## src/rtl/mp_pkg.sv

```systemverilog
// Shared state/opcode encodings, widths, control bundle and MEM timeout limit
// for the multicycle sequencer.
package mp_pkg;

    localparam int unsigned STATE_W           = 3;
    localparam int unsigned OP_W              = 2;
    localparam int unsigned CNT_W             = 16;
    localparam int unsigned WAIT_W            = 4;
    localparam int unsigned MEM_TIMEOUT_LIMIT = 16;

    typedef enum logic [STATE_W-1:0] {
        S_FETCH  = 3'd0,
        S_DECODE = 3'd1,
        S_EXEC   = 3'd2,
        S_MEM    = 3'd3,
        S_WB     = 3'd4
    } state_t;

    typedef enum logic [OP_W-1:0] {
        OP_ADD   = 2'b00,
        OP_LOAD  = 2'b01,
        OP_STORE = 2'b10,
        OP_BEQ   = 2'b11
    } op_t;

    // Datapath and handshake controls produced by the state decoder
    typedef struct packed {
        logic instr_ready;
        logic ir_write;
        logic pc_write;
        logic pc_src;
        logic reg_dst;
        logic reg_write;
        logic alu_src;
        logic branch;
        logic mem_read;
        logic mem_write;
        logic mem_to_reg;
        logic alu_op;
    } ctrl_t;

endpackage

```

## src/rtl/seq_decode.sv

```systemverilog
// Combinational control decode from current state and latched opcode; zero,
// instr_valid and mem_ready only qualify the single-cycle strobes.
module seq_decode
    import mp_pkg::*;
(
    input  state_t state,
    input  op_t    op_q,
    input  logic   zero,
    input  logic   instr_valid,
    input  logic   mem_ready,
    output ctrl_t  ctrl_c
);

    always_comb begin
        ctrl_c = '0;
        case (state)
            S_FETCH: begin
                ctrl_c.instr_ready = 1'b1;
                ctrl_c.ir_write    = instr_valid;
            end
            S_EXEC: begin
                ctrl_c.alu_src = (op_q == OP_LOAD) || (op_q == OP_STORE);
                ctrl_c.alu_op  = (op_q == OP_ADD);
                ctrl_c.branch  = (op_q == OP_BEQ);
                if (op_q == OP_BEQ) begin
                    ctrl_c.pc_write = 1'b1;
                    ctrl_c.pc_src   = zero;
                end
            end
            S_MEM: begin
                ctrl_c.mem_read  = (op_q == OP_LOAD);
                ctrl_c.mem_write = (op_q == OP_STORE);
                ctrl_c.pc_write  = (op_q == OP_STORE) && mem_ready;
            end
            S_WB: begin
                ctrl_c.reg_write  = 1'b1;
                ctrl_c.pc_write   = 1'b1;
                ctrl_c.reg_dst    = (op_q == OP_ADD);
                ctrl_c.mem_to_reg = (op_q == OP_LOAD);
            end
            default: ;
        endcase
    end

endmodule

```

## src/rtl/multicycle_sequencer.sv

```systemverilog
// Five-state multicycle instruction sequencer with retired-instruction count.
// Define SEQ_MEM_TIMEOUT_EN to abort MEM after 16 cycles without mem_ready.
module multicycle_sequencer
    import mp_pkg::*;
(
    input  logic               clk,
    input  logic               reset,
    input  logic [OP_W-1:0]    op,
    input  logic               instr_valid,
    input  logic               mem_ready,
    input  logic               zero,
    output logic               instr_ready,
    output logic               ir_write,
    output logic               pc_write,
    output logic               pc_src,
    output logic               reg_dst,
    output logic               reg_write,
    output logic               alu_src,
    output logic               branch,
    output logic               mem_read,
    output logic               mem_write,
    output logic               mem_to_reg,
    output logic               alu_op,
`ifdef SEQ_MEM_TIMEOUT_EN
    output logic               mem_timeout,
`endif
    output logic [STATE_W-1:0] state,
    output logic [CNT_W-1:0]   instr_count
);

    state_t             state_q, state_d;
    op_t                op_q, op_d;
    logic [CNT_W-1:0]   instr_count_q, instr_count_d;
    logic               retire_c;
    ctrl_t              ctrl_c, ctrl_out_c;
`ifdef SEQ_MEM_TIMEOUT_EN
    logic [WAIT_W-1:0]  wait_cnt_q, wait_cnt_d;
    logic               mem_timeout_q, mem_timeout_d;
`endif

    // Next-state, opcode capture and retire
    always_comb begin
        state_d       = state_q;
        op_d          = op_q;
        retire_c      = 1'b0;
        instr_count_d = instr_count_q;
`ifdef SEQ_MEM_TIMEOUT_EN
        wait_cnt_d    = wait_cnt_q;
        mem_timeout_d = 1'b0;
`endif
        case (state_q)
            S_FETCH: begin
                if (instr_valid) begin
                    op_d    = op_t'(op);
                    state_d = S_DECODE;
                end
            end
            S_DECODE: state_d = S_EXEC;
            S_EXEC: begin
`ifdef SEQ_MEM_TIMEOUT_EN
                wait_cnt_d = '0;
`endif
                case (op_q)
                    OP_BEQ: begin
                        retire_c = 1'b1;
                        state_d  = S_FETCH;
                    end
                    OP_ADD:  state_d = S_WB;
                    default: state_d = S_MEM;
                endcase
            end
            S_MEM: begin
                if (mem_ready) begin
                    if (op_q == OP_STORE) begin
                        retire_c = 1'b1;
                        state_d  = S_FETCH;
                    end else begin
                        state_d = S_WB;
                    end
                end
`ifdef SEQ_MEM_TIMEOUT_EN
                else if (wait_cnt_q == WAIT_W'(MEM_TIMEOUT_LIMIT - 1)) begin
                    state_d       = S_FETCH;
                    mem_timeout_d = 1'b1;
                end else begin
                    wait_cnt_d = wait_cnt_q + WAIT_W'(1);
                end
`endif
            end
            S_WB: begin
                retire_c = 1'b1;
                state_d  = S_FETCH;
            end
            default: state_d = S_FETCH;
        endcase
        if (retire_c) begin
            instr_count_d = instr_count_q + CNT_W'(1);
        end
    end

    always_ff @(posedge clk or posedge reset) begin
        if (reset) begin
            state_q       <= S_FETCH;
            op_q          <= OP_ADD;
            instr_count_q <= '0;
`ifdef SEQ_MEM_TIMEOUT_EN
            wait_cnt_q    <= '0;
            mem_timeout_q <= 1'b0;
`endif
        end else begin
            state_q       <= state_d;
            op_q          <= op_d;
            instr_count_q <= instr_count_d;
`ifdef SEQ_MEM_TIMEOUT_EN
            wait_cnt_q    <= wait_cnt_d;
            mem_timeout_q <= mem_timeout_d;
`endif
        end
    end

    seq_decode u_decode (
        .state       (state_q),
        .op_q        (op_q),
        .zero        (zero),
        .instr_valid (instr_valid),
        .mem_ready   (mem_ready),
        .ctrl_c      (ctrl_c)
    );

    // While reset is held no strobe may fire, even from live inputs in FETCH
    always_comb begin
        ctrl_out_c = ctrl_c;
        if (reset) begin
            ctrl_out_c             = '0;
            ctrl_out_c.instr_ready = 1'b1;
        end
    end

    assign instr_ready = ctrl_out_c.instr_ready;
    assign ir_write    = ctrl_out_c.ir_write;
    assign pc_write    = ctrl_out_c.pc_write;
    assign pc_src      = ctrl_out_c.pc_src;
    assign reg_dst     = ctrl_out_c.reg_dst;
    assign reg_write   = ctrl_out_c.reg_write;
    assign alu_src     = ctrl_out_c.alu_src;
    assign branch      = ctrl_out_c.branch;
    assign mem_read    = ctrl_out_c.mem_read;
    assign mem_write   = ctrl_out_c.mem_write;
    assign mem_to_reg  = ctrl_out_c.mem_to_reg;
    assign alu_op      = ctrl_out_c.alu_op;
    assign state       = state_q;
    assign instr_count = instr_count_q;
`ifdef SEQ_MEM_TIMEOUT_EN
    assign mem_timeout = mem_timeout_q;
`endif

endmodule

```

## config.mk

```make
export PLATFORM = ihp-sg13g2
export DESIGN_NAME = multicycle_sequencer
export DESIGN_NICKNAME = d
export VERILOG_FILES = /design/src/rtl/mp_pkg.sv /design/src/rtl/seq_decode.sv /design/src/rtl/multicycle_sequencer.sv
export SDC_FILE = /design/constraint.sdc
export NUM_CORES = 1
export LEC_CHECK = 0
export BUFFER_PORTS_ARGS = -buffer_cell sg13g2_buf_4
export CAP_MARGIN = 20
export CORE_MARGIN = 24
export CORE_UTILIZATION = 30
export DETAILED_ROUTE_END_ITERATION = 7
export GPL_ROUTABILITY_DRIVEN = 1
export PLACE_DENSITY = 0.54
export SLEW_MARGIN = 20
export SYNTH_ARGS = -nofsm -noshare
export SYNTH_HDL_FRONTEND = slang
export SYNTH_SLANG_ARGS = --single-unit
```

## constraint.sdc

```tcl
create_clock -name clk -period 1.4 [get_ports clk]
set_input_delay 0.21 -clock clk [delete_from_list [all_inputs] [get_ports clk]]
set_output_delay 0.21 -clock clk [all_outputs]
set_load 0.1 [all_outputs]
```

## ihp-sg13g2_excerpts/config.mk

```make
# From ihp-sg13g2/config.mk (excerpt)
# A value set with ?= is a default, which the design's own settings replace.
export DONT_USE_CELLS += \
sg13g2_lgcp_1 \
sg13g2_sighold \
sg13g2_slgcp_1 \
sg13g2_dfrbp_2
export IO_PLACER_V ?= Metal2
export IO_PLACER_H ?= Metal3
export MIN_ROUTING_LAYER    ?= Metal2
export MAX_ROUTING_LAYER    ?= Metal5
```

## ihp-sg13g2_excerpts/tech.lef

```lef
# From ihp-sg13g2/lef/sg13g2_tech.lef (excerpt)
LAYER Metal2
  TYPE ROUTING ;
  DIRECTION VERTICAL ;
  PITCH 0.48 ;
  WIDTH 0.20 ;
END Metal2
LAYER Metal3
  TYPE ROUTING ;
  DIRECTION HORIZONTAL ;
  PITCH 0.42 ;
  WIDTH 0.20 ;
END Metal3
LAYER Metal4
  TYPE ROUTING ;
  DIRECTION VERTICAL ;
  PITCH 0.48 ;
  WIDTH 0.20 ;
END Metal4
LAYER Metal5
  TYPE ROUTING ;
  DIRECTION HORIZONTAL ;
  PITCH 0.42 ;
  WIDTH 0.20 ;
END Metal5
# From ihp-sg13g2/lef/sg13g2_stdcell.lef (excerpt)
SITE CoreSite
  CLASS CORE ;
  SIZE 0.48 BY 3.78 ;
END CoreSite
```

## ihp-sg13g2_excerpts/setRC.tcl

```tcl
# From ihp-sg13g2/setRC.tcl (excerpt)
# kohm/um and pF/um, for estimates until the routed wires are extracted.
set_layer_rc -layer Metal2 -resistance 2.53519E-03 -capacitance 1.69121E-04
set_layer_rc -layer Metal3 -resistance 1.54329E-03 -capacitance 1.82832E-04
set_layer_rc -layer Metal4 -resistance 6.31424E-04 -capacitance 1.66454E-04
set_layer_rc -layer Metal5 -resistance 6.84051E-04 -capacitance 8.57431E-05
set_wire_rc -signal -resistance 2.07259E-03 -capacitance 1.73072E-04
set_wire_rc -clock -resistance 2.48603E-03 -capacitance 1.44812E-04
```

## ihp-sg13g2_excerpts/cells.lib

```liberty
/* Parts of the Liberty data used for synthesis and timing (excerpt, values as in the source). It
   holds, for a selection of cell families, the type with the most total area after synthesis of run
   1. It also covers part of the worst setup path after synthesis of run 1. Delay tables are given
   for some arcs of that path, cut to the rows and columns near its slews and loads. Other cells,
   attributes and tables are omitted. */
/* ihp-sg13g2/lib/sg13g2_stdcell_typ_1p20V_25C.lib */
library (sg13g2_stdcell_typ_1p20V_25C) {
  delay_model : table_lookup;
  capacitive_load_unit (1,pf);
  leakage_power_unit : "1pW";
  time_unit : "1ns";
  voltage_unit : "1V";
  input_threshold_pct_fall : 50;
  input_threshold_pct_rise : 50;
  nom_temperature : 25;
  nom_voltage : 1.2;
  output_threshold_pct_fall : 50;
  output_threshold_pct_rise : 50;
  slew_lower_threshold_pct_fall : 20;
  slew_lower_threshold_pct_rise : 20;
  slew_upper_threshold_pct_fall : 80;
  slew_upper_threshold_pct_rise : 80;
  operating_conditions (sg13g2_stdcell_typ_1p20V_25C) {
    process : 1;
    temperature : 25;
    voltage : 1.2;
  }
  lu_table_template (TIMING_DELAY_7x7ds1) {
    variable_1 : input_net_transition;
    variable_2 : total_output_net_capacitance;
  }
  cell (sg13g2_and2_1) {
    area : 9.072;
    pin (X) {
      direction : "output";
      function : "(A*B)";
      max_capacitance : 0.3;
      timing () {
        related_pin : "B";
        timing_sense : positive_unate;
        timing_type : combinational;
        cell_rise (TIMING_DELAY_7x7ds1) {
          index_1 ("1.263, 2.5074");
          index_2 ("0.0648, 0.108");
          values ( \
            "0.460117, 0.57928", \
            "0.559083, 0.679413" \
          );
        }
      }
    }
    pin (A) {
      direction : "input";
      capacitance : 0.00254256;
    }
    pin (B) {
      direction : "input";
      capacitance : 0.00253612;
    }
  }
  cell (sg13g2_dfrbpq_1) {
    area : 48.9888;
    cell_leakage_power : 510.516;
    pin (Q) {
      direction : "output";
      function : "IQ";
      max_capacitance : 0.3;
      timing () {
        related_pin : "CLK";
        timing_sense : non_unate;
        timing_type : rising_edge;
        cell_rise (TIMING_DELAY_7x7ds1) {
          index_1 ("0.0186, 0.0966, 0.174");
          index_2 ("0.0648, 0.108, 0.18, 0.3");
          values ( \
            "0.336742, 0.456284, 0.655461, 0.98727", \
            "0.374646, 0.494267, 0.693571, 1.02603", \
            "0.400172, 0.519756, 0.718981, 1.05283" \
          );
        }
      }
    }
    pin (CLK) {
      direction : "input";
      capacitance : 0.00276968;
    }
    pin (D) {
      direction : "input";
      capacitance : 0.00141962;
    }
    pin (RESET_B) {
      direction : "input";
      capacitance : 0.00508666;
    }
    ff (IQ,IQN) {
      clear : "RESET_B'";
      clocked_on : "CLK";
      next_state : "D";
    }
  }
  cell (sg13g2_inv_1) {
    area : 5.4432;
    cell_leakage_power : 63.0032;
    pin (Y) {
      direction : "output";
      function : "!(A)";
      max_capacitance : 0.3;
    }
    pin (A) {
      direction : "input";
      capacitance : 0.00286745;
    }
  }
  cell (sg13g2_nand2b_2) {
    area : 14.5152;
    pin (Y) {
      direction : "output";
      function : "!(!A_N*B)";
      max_capacitance : 0.6;
      timing () {
        related_pin : "B";
        timing_sense : negative_unate;
        timing_type : combinational;
        cell_fall (TIMING_DELAY_7x7ds1) {
          index_1 ("0.174, 0.3294, 0.6408, 1.263");
          index_2 ("0.001, 0.0468");
          values ( \
            "0.0602434, 0.206255", \
            "0.0761152, 0.262702", \
            "0.099079, 0.347005", \
            "0.131598, 0.468002" \
          );
        }
      }
    }
    pin (A_N) {
      direction : "input";
      capacitance : 0.00219968;
    }
    pin (B) {
      direction : "input";
      capacitance : 0.00561566;
    }
  }
  cell (sg13g2_nor3_2) {
    area : 16.3296;
    cell_leakage_power : 185.71;
    pin (Y) {
      direction : "output";
      function : "!(A+B+C)";
      max_capacitance : 0.6;
    }
    pin (A) {
      direction : "input";
      capacitance : 0.00575969;
    }
    pin (B) {
      direction : "input";
      capacitance : 0.0057518;
    }
    pin (C) {
      direction : "input";
      capacitance : 0.00557185;
    }
  }
  cell (sg13g2_nor4_1) {
    area : 10.8864;
    pin (Y) {
      direction : "output";
      function : "!(A+B+C+D)";
      max_capacitance : 0.3;
      timing () {
        related_pin : "C";
        timing_sense : negative_unate;
        timing_type : combinational;
        cell_rise (TIMING_DELAY_7x7ds1) {
          index_1 ("0.0966, 0.174");
          index_2 ("0.039, 0.0648, 0.108");
          values ( \
            "0.574334, 0.877756, 1.38513", \
            "0.598958, 0.902999, 1.41077" \
          );
        }
      }
    }
    pin (A) {
      direction : "input";
      capacitance : 0.00298675;
    }
    pin (B) {
      direction : "input";
      capacitance : 0.003003;
    }
    pin (C) {
      direction : "input";
      capacitance : 0.00297233;
    }
    pin (D) {
      direction : "input";
      capacitance : 0.00283259;
    }
  }
  cell (sg13g2_xnor2_1) {
    area : 14.5152;
    cell_leakage_power : 194.767;
    pin (Y) {
      direction : "output";
      function : "!(A^B)";
      max_capacitance : 0.3;
    }
    pin (A) {
      direction : "input";
      capacitance : 0.00562179;
    }
    pin (B) {
      direction : "input";
      capacitance : 0.00508831;
    }
  }
}
```

Cells and area after synthesis of run 1, for the excerpt's cell types

Instances and area:

| cell type                     | number | area (µm²) |
|---|---|---|
| dfrbpq_1                      | 21     | 1028.8 |
| xnor2_1                       | 11     | 159.7 |
| nor3_2                        | 6      | 98.0 |
| inv_1                         | 12     | 65.3 |
| nor4_1                        | 4      | 43.5 |
| and2_1                        | 4      | 36.3 |
| nand2b_2                      | 1      | 14.5 |
| types not in the excerpt (19) | 54     | 584.2 |
| all cells                     | 113    | 2030.3 |

Worst setup path after synthesis of run 1, arc by arc

Ideal clock, no wire load.

Kind: reg-to-output
Launch clock arrival: 0.0000 ns

Arcs:

| cell type | timing arc | transitions  | slew at the input (ns) | output load (pF) | cell delay (ns) |
|---|---|---|---|---|---|
| dfrbpq_1  | CLK -> Q   | rise -> rise | 0.0000                 | 0.1220           | 0.4859 |
| nand2b_2  | B -> Y     | rise -> fall | 0.4986                 | 0.0261           | 0.2091 |
| nor4_1    | C -> Y     | fall -> rise | 0.1663                 | 0.1026           | 1.3446 |
| and2_1    | B -> X     | rise -> rise | 1.7141                 | 0.1000           | 0.5934 |

Data arrival time: 2.6331 ns
Data required time: 1.1900 ns
Slack: -1.4431 ns

==> results of run 1 <==
==> state kept, by name, indices dropped and copies added (netlist names) <==
signal,cells
op_q,2
state,3
instr_count,16
==> repair_timing <==
item                       4_1_cts  5_1_grt
setup buffers                    2        3
setup endpoints to repair        1        5
gates resized for setup          0        4
pin swaps                        2        0
==> path summary, 6_finish.rpt <==
| path | to | slack (ps) | cells past startpoint |
|---|---|---|---|
| worst max-delay path | mem_read | 100 | 5 |
| worst min-delay path | state[1] | 190 | 2 |
| worst max register to register | instr_count[8] | 120 | 7 |
| worst min register to register | instr_count[15] | 280 | 1 |
| max in group asynchronous | instr_count[5] | 600 | 4 |
| min in group asynchronous | op_q[1] | 360 | 2 |
==> worst register-to-register path: stages, from the launching register on <==
cell and delay [ps]:
dfrbpq_2 220, nand2b_2 180, o21ai_1 130, buf_1 100, a21oi_2 130, buf_1 180, nor3_2 120, xor2_1 110
==> metrics by stage <==
step | hold slack [ps] | cells
floorplan | 297 | 113
global placement | 273 | 153
detailed placement | 273 | 153
CTS | 185 | 163
global route | 181 | 166
finish | 193 | 166
==> cell type report <==
cell class,instances,area [sq um],area share (%)
Timing Repair Buffer,48,628,22.6
Clock buffer,5,72.6,2.62
Sequential cell,21,1040,37.4
Inverter,12,65.3,2.36
Multi-Input combinational cell,77,954,34.4
Clock inverter,3,16.3,0.589
==> power by group through the flow <==
stage | logic [W] | clock network [W] | registers [W]
floorplan | 0.000483 | 0 | 0.00139
global placement | 0.00106 | 0 | 0.00110
detailed placement | 0.00106 | 0 | 0.00111
CTS | 0.00107 | 0.000287 | 0.00110
global route | 0.00115 | 0.000314 | 0.00113
finish | 0.00110 | 0.000275 | 0.00110
==> cell families (layout without fill, tap and decap cells) <==
family | count (synthesis) | after routing | synth area share (%)
AOI/OAI and AO/OA | 7 | 7 | 4.29
xor gates and xnor gates | 16 | 16 | 11.4
buffers and inverters | 15 | 68 | 5.27
DFF | 21 | 21 | 50.7
muxes | 2 | 2 | 1.79
and+or+nand+nor | 52 | 52 | 26.5
==> synthesized netlist by cell type (all sizes together) <==
cell | n | area share [%]
nand3 | 3 | 1.3
a21oi | 2 | 1.2
inv | 12 | 3.2
o21ai | 1 | 0.45
nand4 | 3 | 1.6
or3 | 2 | 1.3
xnor2 | 11 | 7.9
a221oi | 2 | 1.4
nand2 | 6 | 2.1
dfrbpq | 21 | 51
a21o | 2 | 1.3
or2 | 3 | 1.3
buf | 3 | 2.1
xor2 | 5 | 3.6
nand2b | 7 | 3.4
mux2 | 2 | 1.8
nor3 | 8 | 5.7
nor4 | 6 | 4.3
nor2 | 10 | 3.6
and2 | 4 | 1.8
==> layer usage <==
| metal | share of wire [%] | wire length, um | global-route usage [%] |
|---|---|---|---|
| Metal2 | 50 | 2150 | 8.13 |
| Metal5 | 0 | 0 | 0 |
| Metal4 | 0.12 | 5 | 0 |
| Metal3 | 50 | 2190 | 6.35 |
==> results.json, run 1 <==
{
  "initial_core_util_pct": 31.2,
  "cts_tree": "done",
  "final_cell_mix": "buf_4, dfrbpq_1, inv_1, xnor2_1, buf_1",
  "p_leak_nw": 249,
  "status": "finished clean",
  "p_sw_w": 0.00101,
  "final_common_cell": "buf_4",
  "fmax_ghz": 0.769,
  "power_w": 0.00247,
  "worst_pin_slew_ps": 228,
  "path_clk_slew_ps": 40,
  "die_x_um": 130,
  "critical_path.startpoint": "state[2]",
  "synth.distinct_cells": 26,
  "p_int_w": 0.00146,
  "cp_slowest_stage_delay_ps": 220,
  "antenna_left": 0,
  "fin_crit_sh_pct": 92.9,
  "r2r_start": "state[2]",
  "pwr-share-comb_pct": 44.4,
  "maxCapViolations": 0,
  "power.share.switching_pct": 40.8,
  "numCtsBuffers": 5,
  "path_buf_inv": 2,
  "route.vias.total": 915,
  "fin_util_pct": 42.6,
  "antenna_found_initial": 0,
  "slew_viol_final": 0,
  "hp-start": "mem_ready",
  "die_h_um": 130,
  "setup_violations": 0,
  "n_tap_cell": 0,
  "place_hpwl_mm": 3.49,
  "viasPerCell": 5.51,
  "finalHoldViolCount": 0,
  "drt_iter0_drc": 48,
  "syn_area_sq_um": 2030,
  "grt_util_all_layers_pct": 3.58,
  "antennaDiodeCount": 0,
  "arrival_ps": 1090,
  "fill_cells": 405,
  "layout-drive-gt1-share_pct": 41.6,
  "cp_max_fo": 7,
  "required_ps": 1190,
  "cp_cell_sequence": "nand2b_2 > buf_1 > or3_2 > nor2_2 > buf_4",
  "ys_seq_area_share_pct": 50.7,
  "nets": 172,
  "ys_ff_latch": 21,
  "synth_nets": 120,
  "irDropWorstVdd_mv": 4.58,
  "rows": 21,
  "final_cell_area_sq_um": 2770,
  "die-area_sq_um": 17000,
  "setup_slack_ps": 99.9,
  "synthCells": 113,
  "critPathKind": "reg -> out",
  "place_area_sq_um": 2630,
  "maxSlewHeadroom_pct": 90.9,
  "dpl_worst_slack_ps": 110,
  "syn_avg_cell_area_sq_um": 18.0,
  "fin_tns_setup_ps": 0,
  "drv_fanout": 0,
  "grt_pass1_wl_mm": 6.75,
  "period_needed_ps": 1300,
  "min_path_type": "in -> reg",
  "area_growth_pct": 36.6,
  "portBuffers": 37,
  "wl_per_cell_um": 26.2,
  "pwr-share-clk_pct": 11.1,
  "fin_skew_ps": 4.91,
  "powerDensity_nw_per_um2": 892,
  "clock_sinks": 21,
  "first_pass_iters": 4,
  "p_seq_share_pct": 44.5,
  "htreeDepth": 2,
  "overflow": 0,
  "cts_hold_buf": 0,
  "slowest_stage": "dfrbpq_2",
  "drc": 0,
  "cts-root-buf": "buf_4",
  "cts.path.max_buffers": 2,
  "critPathTopFamily": "simple AND/OR/NAND/NOR gates",
  "grt_max_degree": 9,
  "place.gp.congestion": 0.545,
  "clk_latency_ps": 190,
  "drt_wl_total_mm": 4.34,
  "yosys_warnings": 1,
  "pin_count": 38,
  "startpoint_type": "flip-flop",
  "fp.coreArea_sq_um": 6520,
  "grt_pass1_vias": 1010,
  "rsz0062_at_grt": "no",
  "crit_path_end_kind": "output pin"
}
No activity file was read; power rests on OpenSTA's default activity.
==> inputs of run 2 (changes only) <==
--- a/config.mk
+++ b/config.mk
@@ -9,10 +9,12 @@
 export CAP_MARGIN = 20
 export CORE_MARGIN = 24
 export CORE_UTILIZATION = 30
+export CTS_CLUSTER_SIZE = 8
 export DETAILED_ROUTE_END_ITERATION = 7
 export GPL_ROUTABILITY_DRIVEN = 1
 export PLACE_DENSITY = 0.54
 export SLEW_MARGIN = 20
 export SYNTH_ARGS = -nofsm -noshare
 export SYNTH_HDL_FRONTEND = slang
+export SYNTH_HIERARCHICAL = 1
 export SYNTH_SLANG_ARGS = --single-unit
==> results.json, run 2 <==
{
  "wl_per_cell_um": 24.8,
  "powerDensity_nw_per_um2": 927,
  "startpoint_type": "flip-flop",
  "cts_hold_buf": 0,
  "numCtsBuffers": 5,
  "setup_violations": 0,
  "arrival_ps": 1100,
  "synthCells": 130,
  "cp_cell_sequence": "buf_4 > nand2_1 > a21o_1 > o21ai_1 > nor2b_2 > buf_8",
  "slew_viol_final": 0,
  "drc": 0,
  "syn_area_sq_um": 2150,
  "critPathKind": "reg -> out",
  "portBuffers": 37,
  "cts.path.max_buffers": 2,
  "yosys_warnings": 4,
  "dpl_worst_slack_ps": 202,
  "fmax_ghz": 0.762,
  "n_tap_cell": 0,
  "place_inst": 176,
  "finalHoldViolCount": 0,
  "antennaDiodeCount": 0,
  "maxSlewHeadroom_pct": 91.2,
  "setup_slack_ps": 88.5,
  "place.gp.congestion": 0.496,
  "antenna_found_initial": 0,
  "crit_path_end_kind": "output pin",
  "grt_max_degree": 9,
  "final_common_cell": "buf_4",
  "irDropWorstVdd_mv": 4.25,
  "status": "finished clean",
  "overflow": 0,
  "drv_fanout": 0,
  "die-area_sq_um": 17600,
  "pin_count": 38,
  "htreeDepth": 2,
  "yosysMostFrequentCell": "dfrbpq_1",
  "final_cell_mix": "buf_4, dfrbpq_1, nor3_1, nor2b_2, buf_1",
  "place_area_sq_um": 2810,
  "fin_util_pct": 44.0,
  "path_clk_slew_ps": 40,
  "grt_util_all_layers_pct": 3.65,
  "ys_seq_area_share_pct": 47.8,
  "highest_layer": "Metal4",
  "route.vias.total": 1034,
  "fp.coreArea_sq_um": 6710,
  "synth.distinct_cells": 27,
  "die_h_um": 133,
  "die_x_um": 133,
  "cp_max_fo": 7,
  "clock_sinks": 21,
  "final_cell_area_sq_um": 2950,
  "first_pass_iters": 4,
  "synth-main-ff-cell": "dfrbpq_1",
  "synthTopCellsByCount": "dfrbpq_1, nor2b_1, nor3_1",
  "cts_tree": "done",
  "area_growth_pct": 37.1,
  "cp_slowest_stage_delay_ps": 240,
  "synthTopCellsByArea": "dfrbpq_1, xnor2_1, nor2b_1, xor2_1, nor3_1",
  "drt_wl_total_mm": 4.61,
  "min_path_type": "in -> reg",
  "place_hpwl_mm": 3.67,
  "layout-drive-gt1-share_pct": 37.1,
  "wl_metal4_um": 24,
  "routedLengthmetal2_mm": 2.73,
  "largest_reg_flops": 16,
  "period_needed_ps": 1310,
  "initial_core_util_pct": 32.1,
  "power_w": 0.00274,
  "grt_pass1_wl_mm": 7.11,
  "synth_nets": 137,
  "cts-root-buf": "buf_4",
  "syn_avg_cell_area_sq_um": 16.6,
  "fin_crit_sh_pct": 93.7,
  "rows": 21,
  "layoutNonFillerInstCount": 186,
  "viasPerCell": 5.56,
  "required_ps": 1190,
  "clk_latency_ps": 190,
  "yosys.area.top_type": "dfrbpq_1",
  "fin_skew_ps": 6.98,
  "netlist.area_leader.share_pct": 47.8,
  "grt_pass1_vias": 1082,
  "worst_pin_slew_ps": 220,
  "slowest_stage": "dfrbpq_2",
  "wl_metal3_mm": 1.86,
  "p_leak_nw": 252,
  "antenna_left": 0,
  "maxCapViolations": 0,
  "drt_iter0_drc": 60,
  "ys_ff_latch": 21,
  "nets": 192
}
==> run 2: cell types whose count changed in the layout (fill, tap and decap cells not counted), sizes merged, moves of 4 or more <==
cell / before / now
nor3: 8 / 13
nand3: 3 / 7
nor2b: 0 / 14
inv: 15 / 9
nor4: 6 / 2
nand3b: 0 / 5
==> run 2: stage by stage <==
stage / hold WS (ps) / setup TNS (ps)
2_1_floorplan: 341 / 0
3_3_place_gp: 272 / 0
3_5_place_dp: 272 / 0
4_1_cts: 212 / 0
5_1_grt: 210 / -7.17
6_report: 217 / 0
==> run 2: area by class of cell <==
type	count	area, sq um
clock buffers	5	72.6
clock inverters	3	16.3
fillers	417	3750
inverters	6	38.1
multi-input cells	100	1100
flip-flops and latches	21	1040
repair buffers	51	677
==> run 2: report_power, final <==
group	internal, W	switching (W)	total, W
Combinational	0.000469	0.000862	0.00133
Sequential	0.000998	0.000139	0.00114
Clock	0.000138	0.000131	0.000269
==> run 2: cell families after synthesis <==
family	synth area share, %
AO/OA/AOI/OAI	4.21
multiplexers	1.68
XOR/XNOR	11.5
buffers and inverters	2.78
AND/OR/NAND/NOR	32.1
flip-flops	47.8
==> run 2: critical path: cells and delay by family, from the launching register on <==
family                 cells  cell delay (ps)
AND/OR/NAND/NOR            2              210
AO/OA/AOI/OAI              2              220
buffers and inverters      2              250
flip-flops                 1              240
==> run 2: worst paths after layout <==
check	cells past startpoint	slack (ps)	endpoint	from
worst min register to register	1	290	state[0]	state[2]
max in group asynchronous	3	680	instr_count[11]	reset
worst min-delay path	2	220	op_q[1]	op[1]
min in group asynchronous	2	440	instr_count[6]	reset
worst max register to register	5	210	instr_count[15]	instr_count[4]
worst max-delay path	6	90	pc_write	state[1]
==> run 2: repair_timing <==
| item | in CTS | in global routing |
|---|---|---|
| hold endpoints to repair | 0 | 0 |
| pin swaps | 0 | 1 |
| setup buffers | 0 | 2 |
| gates resized for setup | 1 | 6 |
| endpoints found under the setup margin | 1 | 7 |
==> run 2: routing by layer <==
metal   global-route usage (%)  vias to the layer above
Metal4                       0                        0
Metal5                       0                        -
Metal1                       -                      569
Metal3                    5.50                        7
Metal2                    9.56                      458
==> inputs of run 3 (changes only) <==
--- a/config.mk
+++ b/config.mk
@@ -5,6 +5,7 @@
 export SDC_FILE = /design/constraint.sdc
 export NUM_CORES = 1
 export LEC_CHECK = 0
+export ABC_AREA = 1
 export BUFFER_PORTS_ARGS = -buffer_cell sg13g2_buf_4
 export CAP_MARGIN = 20
 export CORE_MARGIN = 24
==> results.json, run 3 <==
{
  "largest_reg_flops": 16,
  "fin_crit_sh_pct": 91.2,
  "cp_slowest_stage_delay_ps": 230,
  "drt_iter0_drc": 38,
  "route.vias.total": 1024,
  "portBuffers": 37,
  "status": "finished clean",
  "hp-start": "op[0]",
  "die_x_um": 133,
  "netlist.area_leader.share_pct": 47.6,
  "whs_path_depth": 3,
  "numCtsBuffers": 5,
  "cts_tree": "done",
  "crit_path_end_kind": "output pin",
  "p_int_w": 0.00158,
  "ys_seq_area_share_pct": 47.6,
  "grt_pass1_vias": 1153,
  "final_cell_mix": "buf_4, dfrbpq_1, inv_1, nand2_1, nor2b_2",
  "grt_util_all_layers_pct": 3.67,
  "htreeDepth": 2,
  "cts-root-buf": "buf_4",
  "yosys_warnings": 4,
  "setup_violations": 0,
  "overflow": 0,
  "first_pass_iters": 4,
  "nets": 204,
  "clk_latency_ps": 190,
  "rsz0062_at_grt": "no",
  "finalHoldViolCount": 0,
  "place_hpwl_mm": 3.70,
  "fin_tns_setup_ps": 0,
  "routedLengthmetal2_mm": 2.52,
  "synth-main-ff-cell": "dfrbpq_1",
  "path_clk_slew_ps": 40,
  "synthCells": 144,
  "syn_avg_cell_area_sq_um": 15.0,
  "critPathTopFamily": "simple AND/OR/NAND/NOR gates",
  "hold_slack_ps": 201,
  "die_h_um": 133,
  "cp_max_fo": 7,
  "synth.distinct_cells": 25,
  "pwr-share-clk_pct": 10.2,
  "initial_core_util_pct": 32.3,
  "maxSlewHeadroom_pct": 91.3,
  "wl_metal3_mm": 1.94,
  "antennaDiodeCount": 0,
  "grt_pass1_wl_mm": 7.16,
  "ys_ff_latch": 21,
  "place.gp.congestion": 0.510,
  "clock_sinks": 21,
  "min_path_type": "in -> reg",
  "synthTopCellsByCount": "dfrbpq_1, nor2b_1, nand2_1",
  "fin_skew_ps": 2.34,
  "antenna_found_initial": 0,
  "fmax_ghz": 0.783,
  "final_common_cell": "buf_4",
  "slew_viol_final": 0,
  "cts.path.max_buffers": 2,
  "wl_per_cell_um": 22.6,
  "critPathKind": "reg -> out",
  "drv_fanout": 0,
  "synthTopCellsByArea": "dfrbpq_1, nor2b_1, nand2_1, xnor2_1, nor2_1",
  "syn_area_sq_um": 2160,
  "viasPerCell": 5.17,
  "layout-drive-gt1-share_pct": 37.9,
  "irDropWorstVdd_mv": 12.1,
  "period_needed_ps": 1280,
  "path_buf_inv": 2,
  "synth_nets": 151,
  "die-area_sq_um": 17700,
  "drt_wl_total_mm": 4.47,
  "reg2reg_slack_ps": 220,
  "n_tap_cell": 0,
  "required_ps": 1190,
  "antenna_left": 0,
  "r2r_start": "op_q[0]",
  "yosysMostFrequentCell": "dfrbpq_1",
  "worst_pin_slew_ps": 219,
  "yosys.area.top_type": "dfrbpq_1",
  "cts_setup_buffers": 0,
  "grt_max_degree": 9,
  "r2r-end": "instr_count[15]",
  "highest_layer": "Metal4",
  "arrival_ps": 1070,
  "p_sw_w": 0.00112,
  "fp.coreArea_sq_um": 6710,
  "rows": 21,
  "min_to": "op_q[0]",
  "startpoint_type": "flip-flop",
  "slowest_stage": "dfrbpq_2",
  "cp_cell_sequence": "buf_1 > nor2b_1 > nand3_1 > nand2_1 > nor2b_2 > buf_4",
  "drc": 0,
  "power.share.switching_pct": 41.6,
  "pwr-share-comb_pct": 47.7,
  "powerDensity_nw_per_um2": 932,
  "wl_metal4_um": 18,
  "p_leak_nw": 252,
  "area_growth_pct": 34.2,
  "fill_cells": 433,
  "p_seq_share_pct": 42.1,
  "r2r_cells": 10,
  "pin_count": 38,
  "maxCapViolations": 0,
  "cp.depth": 6
}
==> run 3: cell count changes in the layout (fill, tap and decap cells not counted), sizes merged, moves of 3 or more <==
cell and delta:
nor2b +8, inv +9, a21oi +4, nor2 +11, xnor2 -3, xor2 -3, nor3 -5, buf -4
nand4 -4, nand2b -4, nand2 +14, nand3b -4
==> run 3: through the flow <==
stage	worst slack (ps)	cells	instance area, sq um	power (W)	util (%)
after floorplan	13.7	144	2210	0.00210	-
after global placement	234	190	2810	0.00245	41.9
after detailed placement	210	190	2810	0.00245	41.9
after CTS	52.6	198	2900	0.00274	43.3
after global routing	23.3	198	2900	0.00286	43.3
final	123	198	2900	0.00271	43.3
==> run 3: final cells by class <==
class / count / area [sq um] / area share [%]
Multi-Input combinational cell: 107 / 1080 / 37.1
Inverter: 15 / 90.7 / 3.13
Clock inverter: 3 / 16.3 / 0.563
Timing Repair Buffer: 47 / 610 / 21.0
Clock buffer: 5 / 72.6 / 2.50
Sequential cell: 21 / 1040 / 35.8
==> run 3: power by group through the flow <==
stage / sequential (W) / combinational [W] / clock [W]
6_report: 0.00114 / 0.00129 / 0.000276
4_1_cts: 0.00114 / 0.00131 / 0.000289
3_5_place_dp: 0.00115 / 0.00130 / 0
5_1_grt: 0.00116 / 0.00138 / 0.000321
2_1_floorplan: 0.00148 / 0.000621 / 0
3_3_place_gp: 0.00115 / 0.00130 / 0
==> run 3: worst max-delay path by stage <==
stage | startpoint | end
after CTS | op_q[1] | pc_write
after global routing | state[0] | ir_write
final | op_q[1] | pc_write
after detailed placement | op_q[0] | instr_count[15]
after floorplan | instr_count[2] | instr_count[9]
after global placement | op_q[0] | instr_count[15]
==> run 3: worst reg2reg max path: stages, from the launching register on <==
cell      delay (ps)
dfrbpq_1         270
inv_4             60
nor2_2            70
nor2b_2          110
nor2b_2           40
nand2_2           70
nand3_1          160
nor2_1           120
nand3_1           90
nand2_1           40
nand2_1           40
==> run 3: what timing repair did <==
action	CTS	global route
gates resized for setup	0	1
endpoints found under the setup margin	0	1
hold buffers	0	0
==> run 3: kinds of logic after synthesis <==
family | share of synthesized area, %
and+or+nand+nor | 35.9
AOI/OAI and AO/OA | 3.78
xor gates and xnor gates | 7.38
DFF | 47.6
muxes | 0.839
buffers and inverters | 4.53
==> run 3: per-layer routing <==
metal / track usage, % / vias up
Metal3: 6.00 / 10
Metal2: 9.01 / 433
Metal1: - / 581
Metal5: 0 / -
Metal4: 0 / 0
